<file path="src/rtl/load_store_unit_if.sv">
// load_store_unit_if: processor request/response and DataMemoy bus of the load/store unit
interface load_store_unit_if;
  logic        req, we, sign_ext;
  logic [1:0]  size;
  logic [15:0] baddr;
  logic [63:0] wdata, rdata, datawr, datard;
  logic        busy, done, err, memWr, memRd;
  logic [12:0] Addres;
  modport slave (input req, we, size, sign_ext, baddr, wdata, datard,
                 output busy, done, err, rdata, Addres, memWr, memRd, datawr);
  modport master (output req, we, size, sign_ext, baddr, wdata, datard,
                  input busy, done, err, rdata, Addres, memWr, memRd, datawr);
endinterface

</file>
<file path="src/rtl/load_store_unit.sv">
// load_store_unit: 1/2/4/8-byte loads/stores onto 64-bit DataMemoy words with RMW partial stores.
// Define LSU_ERR_CNT_EN to add the saturating misaligned-request counter err_cnt.
module load_store_unit #(
  parameter int          RD_LATENCY = 1,
  parameter logic [12:0] IO_WADDR   = 13'h0100
) (
  input  logic              clk,
  input  logic              rst_n,
  load_store_unit_if.slave  bus
`ifdef LSU_ERR_CNT_EN
  , output logic [7:0]      err_cnt
`endif
);
  typedef enum logic [1:0] {IDLE, RD, WR, DONE} state_t;
  state_t      state;
  logic        l_we, l_sx;
  logic [1:0]  l_size, cnt;
  logic [2:0]  l_off;
  logic [63:0] l_wdata;
  logic        mis, io, full;
  function automatic logic [63:0] extract(input logic [63:0] w, input logic [2:0] off,
                                          input logic [1:0] sz, input logic sx);
    logic [63:0] f;
    f = w >> {off, 3'b000};
    return sz == 2'b00 ? {{56{sx & f[7]}}, f[7:0]} :
           sz == 2'b01 ? {{48{sx & f[15]}}, f[15:0]} :
           sz == 2'b10 ? {{32{sx & f[31]}}, f[31:0]} : f;
  endfunction
  function automatic logic [63:0] merge(input logic [63:0] base, input logic [63:0] wd,
                                        input logic [2:0] off, input logic [1:0] sz);
    logic [7:0]  bm;
    logic [63:0] m;
    bm = (sz == 2'b00 ? 8'h01 : sz == 2'b01 ? 8'h03 : sz == 2'b10 ? 8'h0F : 8'hFF) << off;
    for (int i = 0; i < 8; i++) m[i*8 +: 8] = {8{bm[i]}};
    return ((wd << {off, 3'b000}) & m) | (base & ~m);
  endfunction
  assign mis  = (bus.size == 2'b01 && bus.baddr[0]) ||
                (bus.size == 2'b10 && bus.baddr[1:0] != 2'b00) ||
                (bus.size == 2'b11 && bus.baddr[2:0] != 3'b000);
  assign io   = bus.baddr[15:3] == IO_WADDR;
  assign full = bus.size == 2'b11;
  assign bus.busy = state != IDLE;
  always_ff @(posedge clk or negedge rst_n) begin
    if (!rst_n) begin
      state      <= IDLE;
      l_we       <= 1'b0;
      l_sx       <= 1'b0;
      l_size     <= 2'b00;
      l_off      <= 3'b000;
      l_wdata    <= '0;
      cnt        <= 2'b00;
      bus.done   <= 1'b0;
      bus.err    <= 1'b0;
      bus.memRd  <= 1'b0;
      bus.memWr  <= 1'b0;
      bus.Addres <= '0;
      bus.datawr <= '0;
      bus.rdata  <= '0;
`ifdef LSU_ERR_CNT_EN
      err_cnt    <= 8'h00;
`endif
    end else begin
      case (state)
        IDLE: if (bus.req) begin
          l_we    <= bus.we;
          l_sx    <= bus.sign_ext;
          l_size  <= bus.size;
          l_off   <= bus.baddr[2:0];
          l_wdata <= bus.wdata;
          if (mis) begin
            state    <= DONE;
            bus.done <= 1'b1;
            bus.err  <= 1'b1;
`ifdef LSU_ERR_CNT_EN
            err_cnt  <= err_cnt + {7'd0, err_cnt != 8'hFF};
`endif
          end else if (!bus.we || !(full || io)) begin
            state      <= RD;
            cnt        <= 2'b00;
            bus.memRd  <= 1'b1;
            bus.Addres <= bus.baddr[15:3];
          end else begin
            // full and IO stores need no read; IO unmasked lanes are zero
            state      <= WR;
            bus.memWr  <= 1'b1;
            bus.Addres <= bus.baddr[15:3];
            bus.datawr <= merge(64'd0, bus.wdata, bus.baddr[2:0], bus.size);
          end
        end
        RD: begin
          cnt <= cnt + 2'd1;
          if (cnt == 2'(RD_LATENCY - 1)) begin
            bus.memRd <= 1'b0;
            if (l_we) begin
              state      <= WR;
              bus.memWr  <= 1'b1;
              bus.datawr <= merge(bus.datard, l_wdata, l_off, l_size);
            end else begin
              state     <= DONE;
              bus.done  <= 1'b1;
              bus.rdata <= extract(bus.datard, l_off, l_size, l_sx);
            end
          end
        end
        WR: begin
          state     <= DONE;
          bus.memWr <= 1'b0;
          bus.done  <= 1'b1;
        end
        DONE: begin
          state    <= IDLE;
          bus.done <= 1'b0;
          bus.err  <= 1'b0;
        end
      endcase
    end
  end
endmodule

</file>
<file path="src/flat_wrapper.sv">
// flat-port wrapper written by rule: the top's interface ports become plain ports
module load_store_unit_flat 
#(
  parameter int          RD_LATENCY = 1,
  parameter logic [12:0] IO_WADDR   = 13'h0100
)
  (clk, rst_n, bus_req, bus_we, bus_size, bus_sign_ext, bus_baddr, bus_wdata, bus_datard, bus_busy, bus_done, bus_err, bus_rdata, bus_Addres, bus_memWr, bus_memRd, bus_datawr);
  load_store_unit_if bus_i ();
  input  logic clk;
  input  logic rst_n;
  input wire logic [$bits(bus_i.req)-1:0] bus_req;
  input wire logic [$bits(bus_i.we)-1:0] bus_we;
  input wire logic [$bits(bus_i.size)-1:0] bus_size;
  input wire logic [$bits(bus_i.sign_ext)-1:0] bus_sign_ext;
  input wire logic [$bits(bus_i.baddr)-1:0] bus_baddr;
  input wire logic [$bits(bus_i.wdata)-1:0] bus_wdata;
  input wire logic [$bits(bus_i.datard)-1:0] bus_datard;
  output wire logic [$bits(bus_i.busy)-1:0] bus_busy;
  output wire logic [$bits(bus_i.done)-1:0] bus_done;
  output wire logic [$bits(bus_i.err)-1:0] bus_err;
  output wire logic [$bits(bus_i.rdata)-1:0] bus_rdata;
  output wire logic [$bits(bus_i.Addres)-1:0] bus_Addres;
  output wire logic [$bits(bus_i.memWr)-1:0] bus_memWr;
  output wire logic [$bits(bus_i.memRd)-1:0] bus_memRd;
  output wire logic [$bits(bus_i.datawr)-1:0] bus_datawr;
  assign bus_i.req = bus_req;
  assign bus_i.we = bus_we;
  assign bus_i.size = bus_size;
  assign bus_i.sign_ext = bus_sign_ext;
  assign bus_i.baddr = bus_baddr;
  assign bus_i.wdata = bus_wdata;
  assign bus_i.datard = bus_datard;
  assign bus_busy = bus_i.busy;
  assign bus_done = bus_i.done;
  assign bus_err = bus_i.err;
  assign bus_rdata = bus_i.rdata;
  assign bus_Addres = bus_i.Addres;
  assign bus_memWr = bus_i.memWr;
  assign bus_memRd = bus_i.memRd;
  assign bus_datawr = bus_i.datawr;
  load_store_unit #(.RD_LATENCY(RD_LATENCY), .IO_WADDR(IO_WADDR)) u_core (.clk(clk), .rst_n(rst_n), .bus(bus_i));
endmodule
</file>
<file path="config.mk">
export PLATFORM = asap7
export DESIGN_NAME = load_store_unit_flat
export DESIGN_NICKNAME = d
export VERILOG_FILES = /design/src/rtl/load_store_unit_if.sv /design/src/rtl/load_store_unit.sv /design/src/flat_wrapper.sv
export SDC_FILE = /design/constraint.sdc
export NUM_CORES = 1
export LEC_CHECK = 0
export ABC_AREA = 1
export ABC_CLOCK_PERIOD_IN_PS = 370
export BUFFER_PORTS_ARGS = -buffer_cell BUFx2_ASAP7_75t_R
export CORE_MARGIN = 2
export CORE_UTILIZATION = 30
export CORNER = BC
export CTS_CLUSTER_DIAMETER = 40
export DETAILED_ROUTE_END_ITERATION = 7
export HOLD_SLACK_MARGIN = 6.0
export PLACE_DENSITY = 0.52
export SKIP_CTS_REPAIR_TIMING = 1
export SLEW_MARGIN = 20
export SYNTH_ARGS = -nofsm -noshare
export SYNTH_HDL_FRONTEND = slang
export SYNTH_SLANG_ARGS = --single-unit
</file>
<file path="constraint.sdc">
# times in ps, capacitances in fF
create_clock -name clk -period 370 [get_ports clk]
set_clock_uncertainty 5 [all_clocks]
set_input_delay 18.5 -clock clk [delete_from_list [all_inputs] [get_ports clk]]
set_output_delay 18.5 -clock clk [all_outputs]
set_load 3 [all_outputs]
</file>
==> results of run 1 <==
cell type report:
cell class	instances	area, um^2	share of cell area
clock buffers	21	5.278	0.01452
clock inverters	5	1.268	0.003490
inverters	244	10.91	0.03001
multi-input cells	1788	180.7	0.4972
flip-flops and latches	220	83.40	0.2295
well taps	286	8.340	0.02295
tie cells	220	9.623	0.02648
repair buffers	855	63.95	0.1759
worst register-to-register path: stages, from the launching register on:
cell and delay [ps]:
DFFASRHQNx1 53, BUFx6f 37, BUFx6f 50, AND2x2 92, NOR2x1 18, NOR2x1 17, OAI21x1 16, AOI21x1 10
OAI21x1 16, NOR2x1 16, NOR2x1 10
registers in the layout, indices dropped and copies added (netlist names):
| signal | cells |
|---|---|
| u_core.state | 2 |
| u_core.l_off | 3 |
| u_core.bus.Addres | 13 |
| u_core.l_sx | 1 |
| u_core.l_size | 2 |
| u_core.l_wdata | 64 |
| u_core.cnt | 2 |
| u_core.bus.err | 1 |
| u_core.bus.done | 1 |
| u_core.bus.rdata | 64 |
| u_core.l_we | 1 |
| u_core.bus.datawr | 64 |
| u_core.bus.memRd | 1 |
| u_core.bus.memWr | 1 |
worst min path at each step:
stage	from	endpoint	slack, ps	depth (start not counted)
2_1_floorplan	rst_n	u_core.bus.Addres[0]$_DFFE_PN0P_	-3	0
3_3_place_gp	rst_n	u_core.l_size[1]$_DFFE_PN0P_	24	1
3_5_place_dp	rst_n	u_core.bus.datawr[26]$_DFFE_PN0P_	25	1
4_1_cts	rst_n	u_core.l_size[1]$_DFFE_PN0P_	-51	1
5_1_grt	rst_n	u_core.bus.datawr[46]$_DFFE_PN0P_	4	5
6_report	rst_n	u_core.bus.datawr[46]$_DFFE_PN0P_	4	5
power breakdown:
part	switching (W)	leakage (nW)	total (W)	internal, W
Combinational	0.00404	156	0.00638	0.00235
Clock	0.000375	5.67	0.000783	0.000408
Sequential	0.000361	25.4	0.00192	0.00156
Total	0.00477	187	0.00909	0.00432
per-stage QoR:
stage	area (um^2)	hold WS, ps
2_1_floorplan	297.4	-3.404
3_3_place_gp	320.0	23.65
3_5_place_dp	320.0	24.67
4_1_cts	326.6	-51.19
5_1_grt	363.5	4.141
6_report	363.5	4.125
placed cells by master, fill, tap and decap left out, drive strengths merged, types with 34 or more instances in the layout:
cell type	Yosys	routed
DFFASRHQN	220	220
NAND2	286	286
OAI21	381	381
BUF	169	876
AO21	177	177
AOI21	206	206
AND2	140	140
INV	244	246
NOR2	434	434
OA21	34	34
TIEHI	1	220
cell families after synthesis:
kind of cell | count (synthesis) | share of synthesized area
AOI/OAI and AO/OA | 854 | 0.3330
and+or+nand+nor | 934 | 0.2940
other | 1 | 0.0001520
DFF | 220 | 0.2898
buffers and inverters | 413 | 0.08313
layer usage:
metal	vias to the layer above	part of all wire	global-route usage
M1	9487	-	-
M2	14620	0.38	0.2290
M3	1666	0.49	0.2036
M4	190	0.10	0.04094
M5	4	0.027	0.01710
M6	2	0.00045	0
M7	-	0.00018	0
==> flow_summary.toml, run 1 <==
[run_status]
outcome = "finished clean"

[critical_path]
critPathLaunchType = "flop"
cp.buffers_inverters = 2
regToRegStartpoint = "u_core.l_off[0]$_DFFE_PN0P_"
critical_path.top_delay_family = "simple AND/OR/NAND/NOR gates"
slowest_stage = "DFFASRHQNx1"
worstPathRequired_ps = 421
crit_fanout = 69
cp-endpoint = "u_core.bus.datawr[59]$_DFFE_PN0P_"
end_kind = "flop"
path_cells = "BUFx6f, BUFx6f, AND2x2, NOR2x1, NOR2x1, OAI21x1, AOI21x1, OAI21x1, NOR2x1, NOR2x1"
cp.depth = 10
ff2ff_setup_slack_ps = 20
r2r_end = "u_core.bus.datawr[59]$_DFFE_PN0P_"
path_class = "reg -> reg"
crit_start = "u_core.l_off[0]$_DFFE_PN0P_"
critPathMaxStageDelay_ps = 53
worst_r2r_path_depth = 10
path_common_cell = "NOR2x1"
critPathArrivalTime_ps = 401

[placement]
hpwl_um = 8744
placed_cells = 3107
place_ws_ps = 51.22
place.gp.congestion = 0.6431
numPortBuffers = 296

[finish]
final_nets = 3495
nFillCells = 4984
area_growth_pct = 26.28
drive_gt1_frac = 0.3248
utilization = 0.3823
finalNonFillerCells = 3639
antennaDiodeCount = 0

[detailed_routing]
drtIter0Drc = 466
drc = 0
m2_length_um = 4245
final_antenna_net_count = 0
wl_per_cell_um = 3.075
dr.pass1.iters = 4
viasPerCell = 7.135
vias = 25960
drt-total-wl_um = 11190
dr_wl_m4_um = 1157
dr_wl_m3_um = 5484

[yosys]
ys.flop_type = "DFFASRHQNx1"
syn_avg_cell_area_um2 = 0.1188
ys_ff_latch = 220
netlist.area_leader.share = 0.2898
synth.distinct_cells = 37
netlist_top_cells_area = "DFFASRHQNx1, OAI21x1, NOR2x1"
synthMostInstantiatedCell = "NOR2x1"
ys_top_cells_by_count = "NOR2x1, OAI21x1, NAND2x1"
yosys_warnings = 1
synthArstFlopShare = 1.000
syn_inst = 2422
seq_area_frac_synth = 0.2898
netlist_area_um2 = 287.8
post-synth-top-area-cell = "DFFASRHQNx1"

[die]
row_count = 114
initial_core_util = 0.3027
die_area_um2 = 1223
die_w_um = 34.97
io_pins = 297
die_y_um = 34.97
coreArea_um2 = 950.7

[sta]
tightest_slew_ps = 313.5
fin_crit_sh = 0.9461
setup_tns_ps = 0
grt_setup_unrepaired = "no"
setup_slack_ps = 19.93
setup_viol = 0
relSlewSlack = 0.02026
period_needed_ps = 350.1
timing.fmax_mhz = 2857
finalHoldViolCount = 0
maxSlewViolCount = 0

[global_route]
grt_start_max_net_pins = 78
grt.overflow.total = 0
grt_pass1_vias = 20600
grt_pass1_wl_um = 14710
grt_usage = 0.1008

[clock_tree]
cts_buffers = 15
path_clk_slew_ps = 17
cts_num_sinks = 220
cts-root-buf = "BUFx8"
clk_latency_ps = 70
cts_buffer_depth = 3
cts_tree = "done"
htree_levels = 1

[pwr]
power_density_nw_per_um2 = 25010
power_w = 0.009089
p_leak_nw = 187.1
vdd_drop_max_mv = 6.838

[job]
cap_violations = 0

[hold_path]
hp-class = "in -> async"
(Power assumes the default switching activity.)
==> inputs of run 2 (changes only) <==
--- a/config.mk
+++ b/config.mk
@@ -8,13 +8,14 @@
 export ABC_AREA = 1
 export ABC_CLOCK_PERIOD_IN_PS = 370
 export BUFFER_PORTS_ARGS = -buffer_cell BUFx2_ASAP7_75t_R
+export CORE_ASPECT_RATIO = 0.7
 export CORE_MARGIN = 2
 export CORE_UTILIZATION = 30
 export CORNER = BC
 export CTS_CLUSTER_DIAMETER = 40
 export DETAILED_ROUTE_END_ITERATION = 7
 export HOLD_SLACK_MARGIN = 6.0
-export PLACE_DENSITY = 0.52
+export PLACE_DENSITY_LB_ADDON = 0.3
 export SKIP_CTS_REPAIR_TIMING = 1
 export SLEW_MARGIN = 20
 export SYNTH_ARGS = -nofsm -noshare
==> run 2 against run 1 <==
Against the previous run:
- hold slack improved by 2.5 ps
- first-iteration DRC count rose by 26%
- via count rose by 2.6%
- combinational power rose by 0.8%
- total power barely moved
- final cell count fell by 2.3%
- critical endpoint is now u_core.bus.datawr[43]$_DFFE_PN0P_
- largest cell class unchanged
==> flow_summary.toml, run 2 (synthesis gave the netlist of run 1 again) <==
[run_status]
outcome = "finished clean"

[global_route]
grt_pass1_vias = 20270
grt.overflow.total = 0
grt_pass1_wl_um = 14850
grt_usage = 0.1025
grt_start_max_net_pins = 73

[sta]
whs_ps = 6.606
grt_setup_unrepaired = "no"
relSlewSlack = 0.3272
timing.fmax_mhz = 3046
setup_viol = 0
maxSlewViolCount = 0
setup_tns_ps = 0
setup_slack_ps = 41.65
tightest_slew_ps = 215.3
fin_crit_sh = 0.8874
finalHoldViolCount = 0
period_needed_ps = 328.3

[critical_path]
end_kind = "flop"
path_class = "reg -> reg"
worstPathRequired_ps = 417
path_cells = "INVx1, NOR2x2, BUFx3, OAI21x1, NAND3x1, NOR2x1, OAI21x1, NOR2x1, NOR2x1"
critPathLaunchType = "flop"
slowest_stage = "DFFASRHQNx1"
path_common_cell = "NOR2x1"
crit_fanout = 28
critPathArrivalTime_ps = 375
critPathMaxStageDelay_ps = 69
worst_r2r_path_depth = 9

[hold_path]
hold_path_depth = 6
hp-class = "in -> reg"

[clock_tree]
cts_buffer_depth = 3
path_clk_slew_ps = 16
cts_tree = "done"
cts_num_sinks = 220
cts_buffers = 15
cts-root-buf = "BUFx8"
htree_levels = 1
clk_latency_ps = 68

[placement]
hpwl_um = 8737
numPortBuffers = 296
dpl_cell_area_um2 = 319.6
place.gp.congestion = 0.6480
place_ws_ps = 59.14

[pwr]
p_leak_nw = 185.9
vdd_drop_max_mv = 10.98
power_density_nw_per_um2 = 25280

[die]
initial_core_util = 0.3038
die_w_um = 41.02
io_pins = 297
die_y_um = 29.91
die_area_um2 = 1227
row_count = 95
coreArea_um2 = 947.4

[finish]
final_nets = 3461
final_common_cell = "BUFx2"
area_growth_pct = 24.86
fin_area_um2 = 359.4
drive_gt1_frac = 0.3175
utilization = 0.3793
antennaDiodeCount = 0
final_cell_mix = "BUFx2, NOR2x1, OAI21x1"
top_regs = "u_core.bus.datawr: 64 flops, u_core.bus.rdata: 64 flops, u_core.l_wdata: 64 flops"

[detailed_routing]
dr_wl_m4_um = 1556
dr_wl_m3_um = 4884
drtIter0Drc = 585
dr.pass1.iters = 4
wl_per_cell_um = 3.213
m2_length_um = 4535
final_antenna_net_count = 0
drt-total-wl_um = 11420
drc = 0
viasPerCell = 7.496
vias = 26650

[job]
cap_violations = 0
## run 2: through the flow
step                      instances  total power, W
after global placement         3066        0.007939
after CTS                      3090        0.008695
after floorplan                2641        0.006787
after detailed placement       3066        0.007951
after global routing           3555        0.009367
final                          3555        0.009083
## run 2: critical path, delay by kind of cell (launching register included)
family                 cells  cell delay, ps
AOI/OAI and AO/OA          2              42
DFF                        1              69
and+or+nand+nor            5              73
buffers and inverters      2              95
## run 2: where the power goes
group          switching, W  total [W]  leakage (nW)  internal, W
clock              0.000372   0.000748          5.26     0.000376
combinational       0.00409    0.00643           155      0.00234
sequential         0.000346    0.00191          25.4      0.00156
## run 2: layout make-up
| cell class | instances | area (um^2) |
|---|---|---|
| Multi-Input combinational cell | 1788 | 180.7 |
| Tap cell | 238 | 6.940 |
| Fill cell | 5081 | 588.1 |
| Clock inverter | 5 | 0.7582 |
| Timing Repair Buffer | 821 | 62.17 |
| Tie cell | 220 | 9.623 |
| Sequential cell | 220 | 83.40 |
| Clock buffer | 19 | 4.870 |
| Inverter | 244 | 10.91 |
## run 2: worst paths after layout
check / to / startpoint / slack (ps)
max: u_core.bus.datawr[43]$_DFFE_PN0P_ / u_core.l_off[2]$_DFFE_PN0P_ / 42
min: u_core.bus.datawr[38]$_DFFE_PN0P_ / bus_datard[38] / 7
max reg2reg: u_core.bus.datawr[43]$_DFFE_PN0P_ / u_core.l_off[2]$_DFFE_PN0P_ / 42
min reg2reg: u_core.bus.memWr$_DFFE_PN0P_ / u_core.bus.memWr$_DFFE_PN0P_ / 35
max in group asynchronous: u_core.bus.Addres[0]$_DFFE_PN0P_ / rst_n / 258
min in group asynchronous: u_core.bus.datawr[18]$_DFFE_PN0P_ / rst_n / 18
## run 2: routing by layer
metal / share of wire / track usage
M7: 0 / 0
M6: 0 / 0
M5: 0.039 / 0.03157
M4: 0.14 / 0.04873
M3: 0.43 / 0.1692
M2: 0.40 / 0.2592
==> inputs of run 3 (changes only) <==
--- a/config.mk
+++ b/config.mk
@@ -5,7 +5,6 @@
 export SDC_FILE = /design/constraint.sdc
 export NUM_CORES = 1
 export LEC_CHECK = 0
-export ABC_AREA = 1
 export ABC_CLOCK_PERIOD_IN_PS = 370
 export BUFFER_PORTS_ARGS = -buffer_cell BUFx2_ASAP7_75t_R
 export CORE_ASPECT_RATIO = 0.7
@@ -15,7 +14,7 @@
 export CTS_CLUSTER_DIAMETER = 40
 export DETAILED_ROUTE_END_ITERATION = 7
 export HOLD_SLACK_MARGIN = 6.0
-export PLACE_DENSITY_LB_ADDON = 0.3
+export PLACE_DENSITY = 0.55
 export SKIP_CTS_REPAIR_TIMING = 1
 export SLEW_MARGIN = 20
 export SYNTH_ARGS = -nofsm -noshare
==> run 3 against run 2 <==
Against the previous run:
- sequential power grew 6%
- final cell count shrank 14%
- largest power group unchanged
- sequential cell count is the same
- clock-buffer cell count is the same
- first-iteration DRC count grew 23%
- highest routed layer is now M6
- cell area shrank 13%
- synthesized cell count shrank 17%
- hold slack lost 0.80 ps
- clock power shrank 1%
==> flow_summary.toml, run 3 <==
[critical_path]
path_class = "reg -> reg"
path_common_cell = "BUFx3"
critical_path.top_delay_family = "buffers and inverters"
cp.buffers_inverters = 3
path_cells = "INVx2, BUFx3, AO32x1, OAI21x1, AND4x1, BUFx3, AOI22x1"
crit_fanout = 49
slowest_stage = "DFFASRHQNx1"
end_kind = "flop"
critPathArrivalTime_ps = 367
worstPathRequired_ps = 419
critPathMaxStageDelay_ps = 78
critPathLaunchType = "flop"

[sta]
whs_ps = 5.808
timing.fmax_mhz = 3147
maxSlewViolCount = 0
period_needed_ps = 317.7
setup_viol = 0
setup_tns_ps = 0
tightest_slew_ps = 228.5
grt_setup_unrepaired = "no"
finalHoldViolCount = 0
fin_crit_sh = 0.8588
relSlewSlack = 0.2861

[global_route]
use_m2 = 0.2329
grt.overflow.total = 0
grtUsagem3 = 0.1842
grt_usage = 0.1040
grt_use_m4 = 0.06463
grt_start_max_net_pins = 69
grt_pass1_vias = 19120
grt_pass1_wl_um = 13430
grt.busiest_layer = "M2"

[pwr]
vdd_drop_max_mv = 6.594
power_switching_w = 0.003506
clock_power_share = 0.095
sw_frac_of_total = 0.4508
p_int_w = 0.004271
pwr-share-comb = 0.645
p_seq_frac = 0.260
power_w = 0.007777
power_density_nw_per_um2 = 24820
p_leak_nw = 164.3

[die]
die_y_um = 28.08
row_count = 88
die_area_um2 = 1078
die_w_um = 38.39
coreArea_um2 = 814.7
initial_core_util = 0.3049
io_pins = 297

[detailed_routing]
dr.pass1.iters = 4
drt-total-wl_um = 10220
final_antenna_net_count = 0
wl_per_cell_um = 3.345
vias = 24300
viasPerCell = 7.957
drc = 0
drtIter0Drc = 717

[run_status]
outcome = "finished clean"

[finish]
finalNonFillerCells = 3054
area_growth_pct = 26.13
final_common_cell = "BUFx2"
top_regs = "u_core.bus.datawr: 64 flops, u_core.bus.rdata: 64 flops, u_core.l_wdata: 64 flops"
final_nets = 2976
multi_input_area_um2 = 140.8
final_cell_mix = "BUFx2, AO21x1, INVx1"
fin_area_um2 = 313.4
register_area_um2 = 83.40
antennaDiodeCount = 0
drive_gt1_frac = 0.4444
nFillCells = 4210

[yosys]
syn_inst = 2008
netlist.area_leader.share = 0.3357
ys.flop_type = "DFFASRHQNx1"
netlist_area_um2 = 248.4
netlist_top_cells_area = "DFFASRHQNx1, AO21x1, NAND2x1"
ys_ff_latch = 220
seq_area_frac_synth = 0.3357
synthArstFlopShare = 1.000
syn_avg_cell_area_um2 = 0.1237
synthMostInstantiatedCell = "AO21x1"
synth.distinct_cells = 38
ys_top_cells_by_count = "AO21x1, INVx1, DFFASRHQNx1"
post-synth-top-area-cell = "DFFASRHQNx1"
yosys_warnings = 1

[placement]
dpl_cell_area_um2 = 278.5
numPortBuffers = 296
hpwl_um = 7802
placed_cells = 2628
place.gp.congestion = 0.6532

[clock_tree]
cts-root-buf = "BUFx8"
cts_tree = "done"
cts_num_sinks = 220
cts_buffers = 15
path_clk_slew_ps = 16
clk_latency_ps = 67
htree_levels = 1
cts_buffer_depth = 3

[job]
cap_violations = 0

[hold_path]
hp-class = "in -> reg"
## run 3: path summary, 6_finish.rpt
kind / slack (ps) / startpoint / end / depth (start not counted)
min reg2reg: 34 / u_core.bus.rdata[48]$_DFFE_PN0P_ / u_core.bus.rdata[48]$_DFFE_PN0P_ / 1
max reg2reg: 52 / u_core.l_off[0]$_DFFE_PN0P_ / u_core.bus.rdata[57]$_DFFE_PN0P_ / 7
min: 6 / bus_datard[37] / u_core.bus.datawr[37]$_DFFE_PN0P_ / 6
max in group asynchronous: 257 / rst_n / u_core.l_wdata[6]$_DFFE_PN0P_ / 5
min in group asynchronous: 6 / rst_n / u_core.bus.datawr[57]$_DFFE_PN0P_ / 5
max: 52 / u_core.l_off[0]$_DFFE_PN0P_ / u_core.bus.rdata[57]$_DFFE_PN0P_ / 7
## run 3: layout make-up
cell class                 count  share of cell area
multi-input combinational   1369              0.4495
tie                          220             0.03071
sequential                   220              0.2661
tap                          221             0.02057
timing repair buffer         755              0.1810
clock buffer                  19             0.01554
clock inverter                 6            0.002420
inverter                     244             0.03411
## run 3: cells by family (layout without fill, tap and decap cells)
logic type             after synthesis  after routing  synth area share
other                                1            220         0.0001761
buffers and inverters              418           1024           0.09736
AND/OR/NAND/NOR                    556            556            0.1982
AO/OA/AOI/OAI                      813            813            0.3686
flip-flops                         220            220            0.3357
## run 3: worst register-to-register path: cells and delay by family (launching register included)
| family | cells | stage delay, ps |
|---|---|---|
| flops | 1 | 78 |
| simple gates | 1 | 35 |
| buf+inv | 3 | 103 |
| compound gates | 3 | 86 |
## run 3: power by group through the flow
stage	logic [W]	registers, W	clock network, W
after floorplan	0.00381	0.00191	0
after global placement	0.00469	0.00203	0
after detailed placement	0.00470	0.00203	0
after CTS	0.00472	0.00201	0.000742
after global routing	0.00518	0.00204	0.000772
final	0.00502	0.00202	0.000740
## run 3: metal layers
metal	vias up	routed length, um	part of all wire
M6	0	7	0.00069
M5	8	416	0.041
M1	8379	-	-
M4	280	1576	0.15
M7	-	0	0
M3	2101	4473	0.44
M2	13530	3741	0.37
## run 3: per-stage QoR
stage,worst slack [ps],utilization
floorplan,125.3,-
CTS,66.15,0.3487
global route,53.34,0.3846
finish,52.26,0.3846
global placement,72.07,0.3418
detailed placement,68.43,0.3418
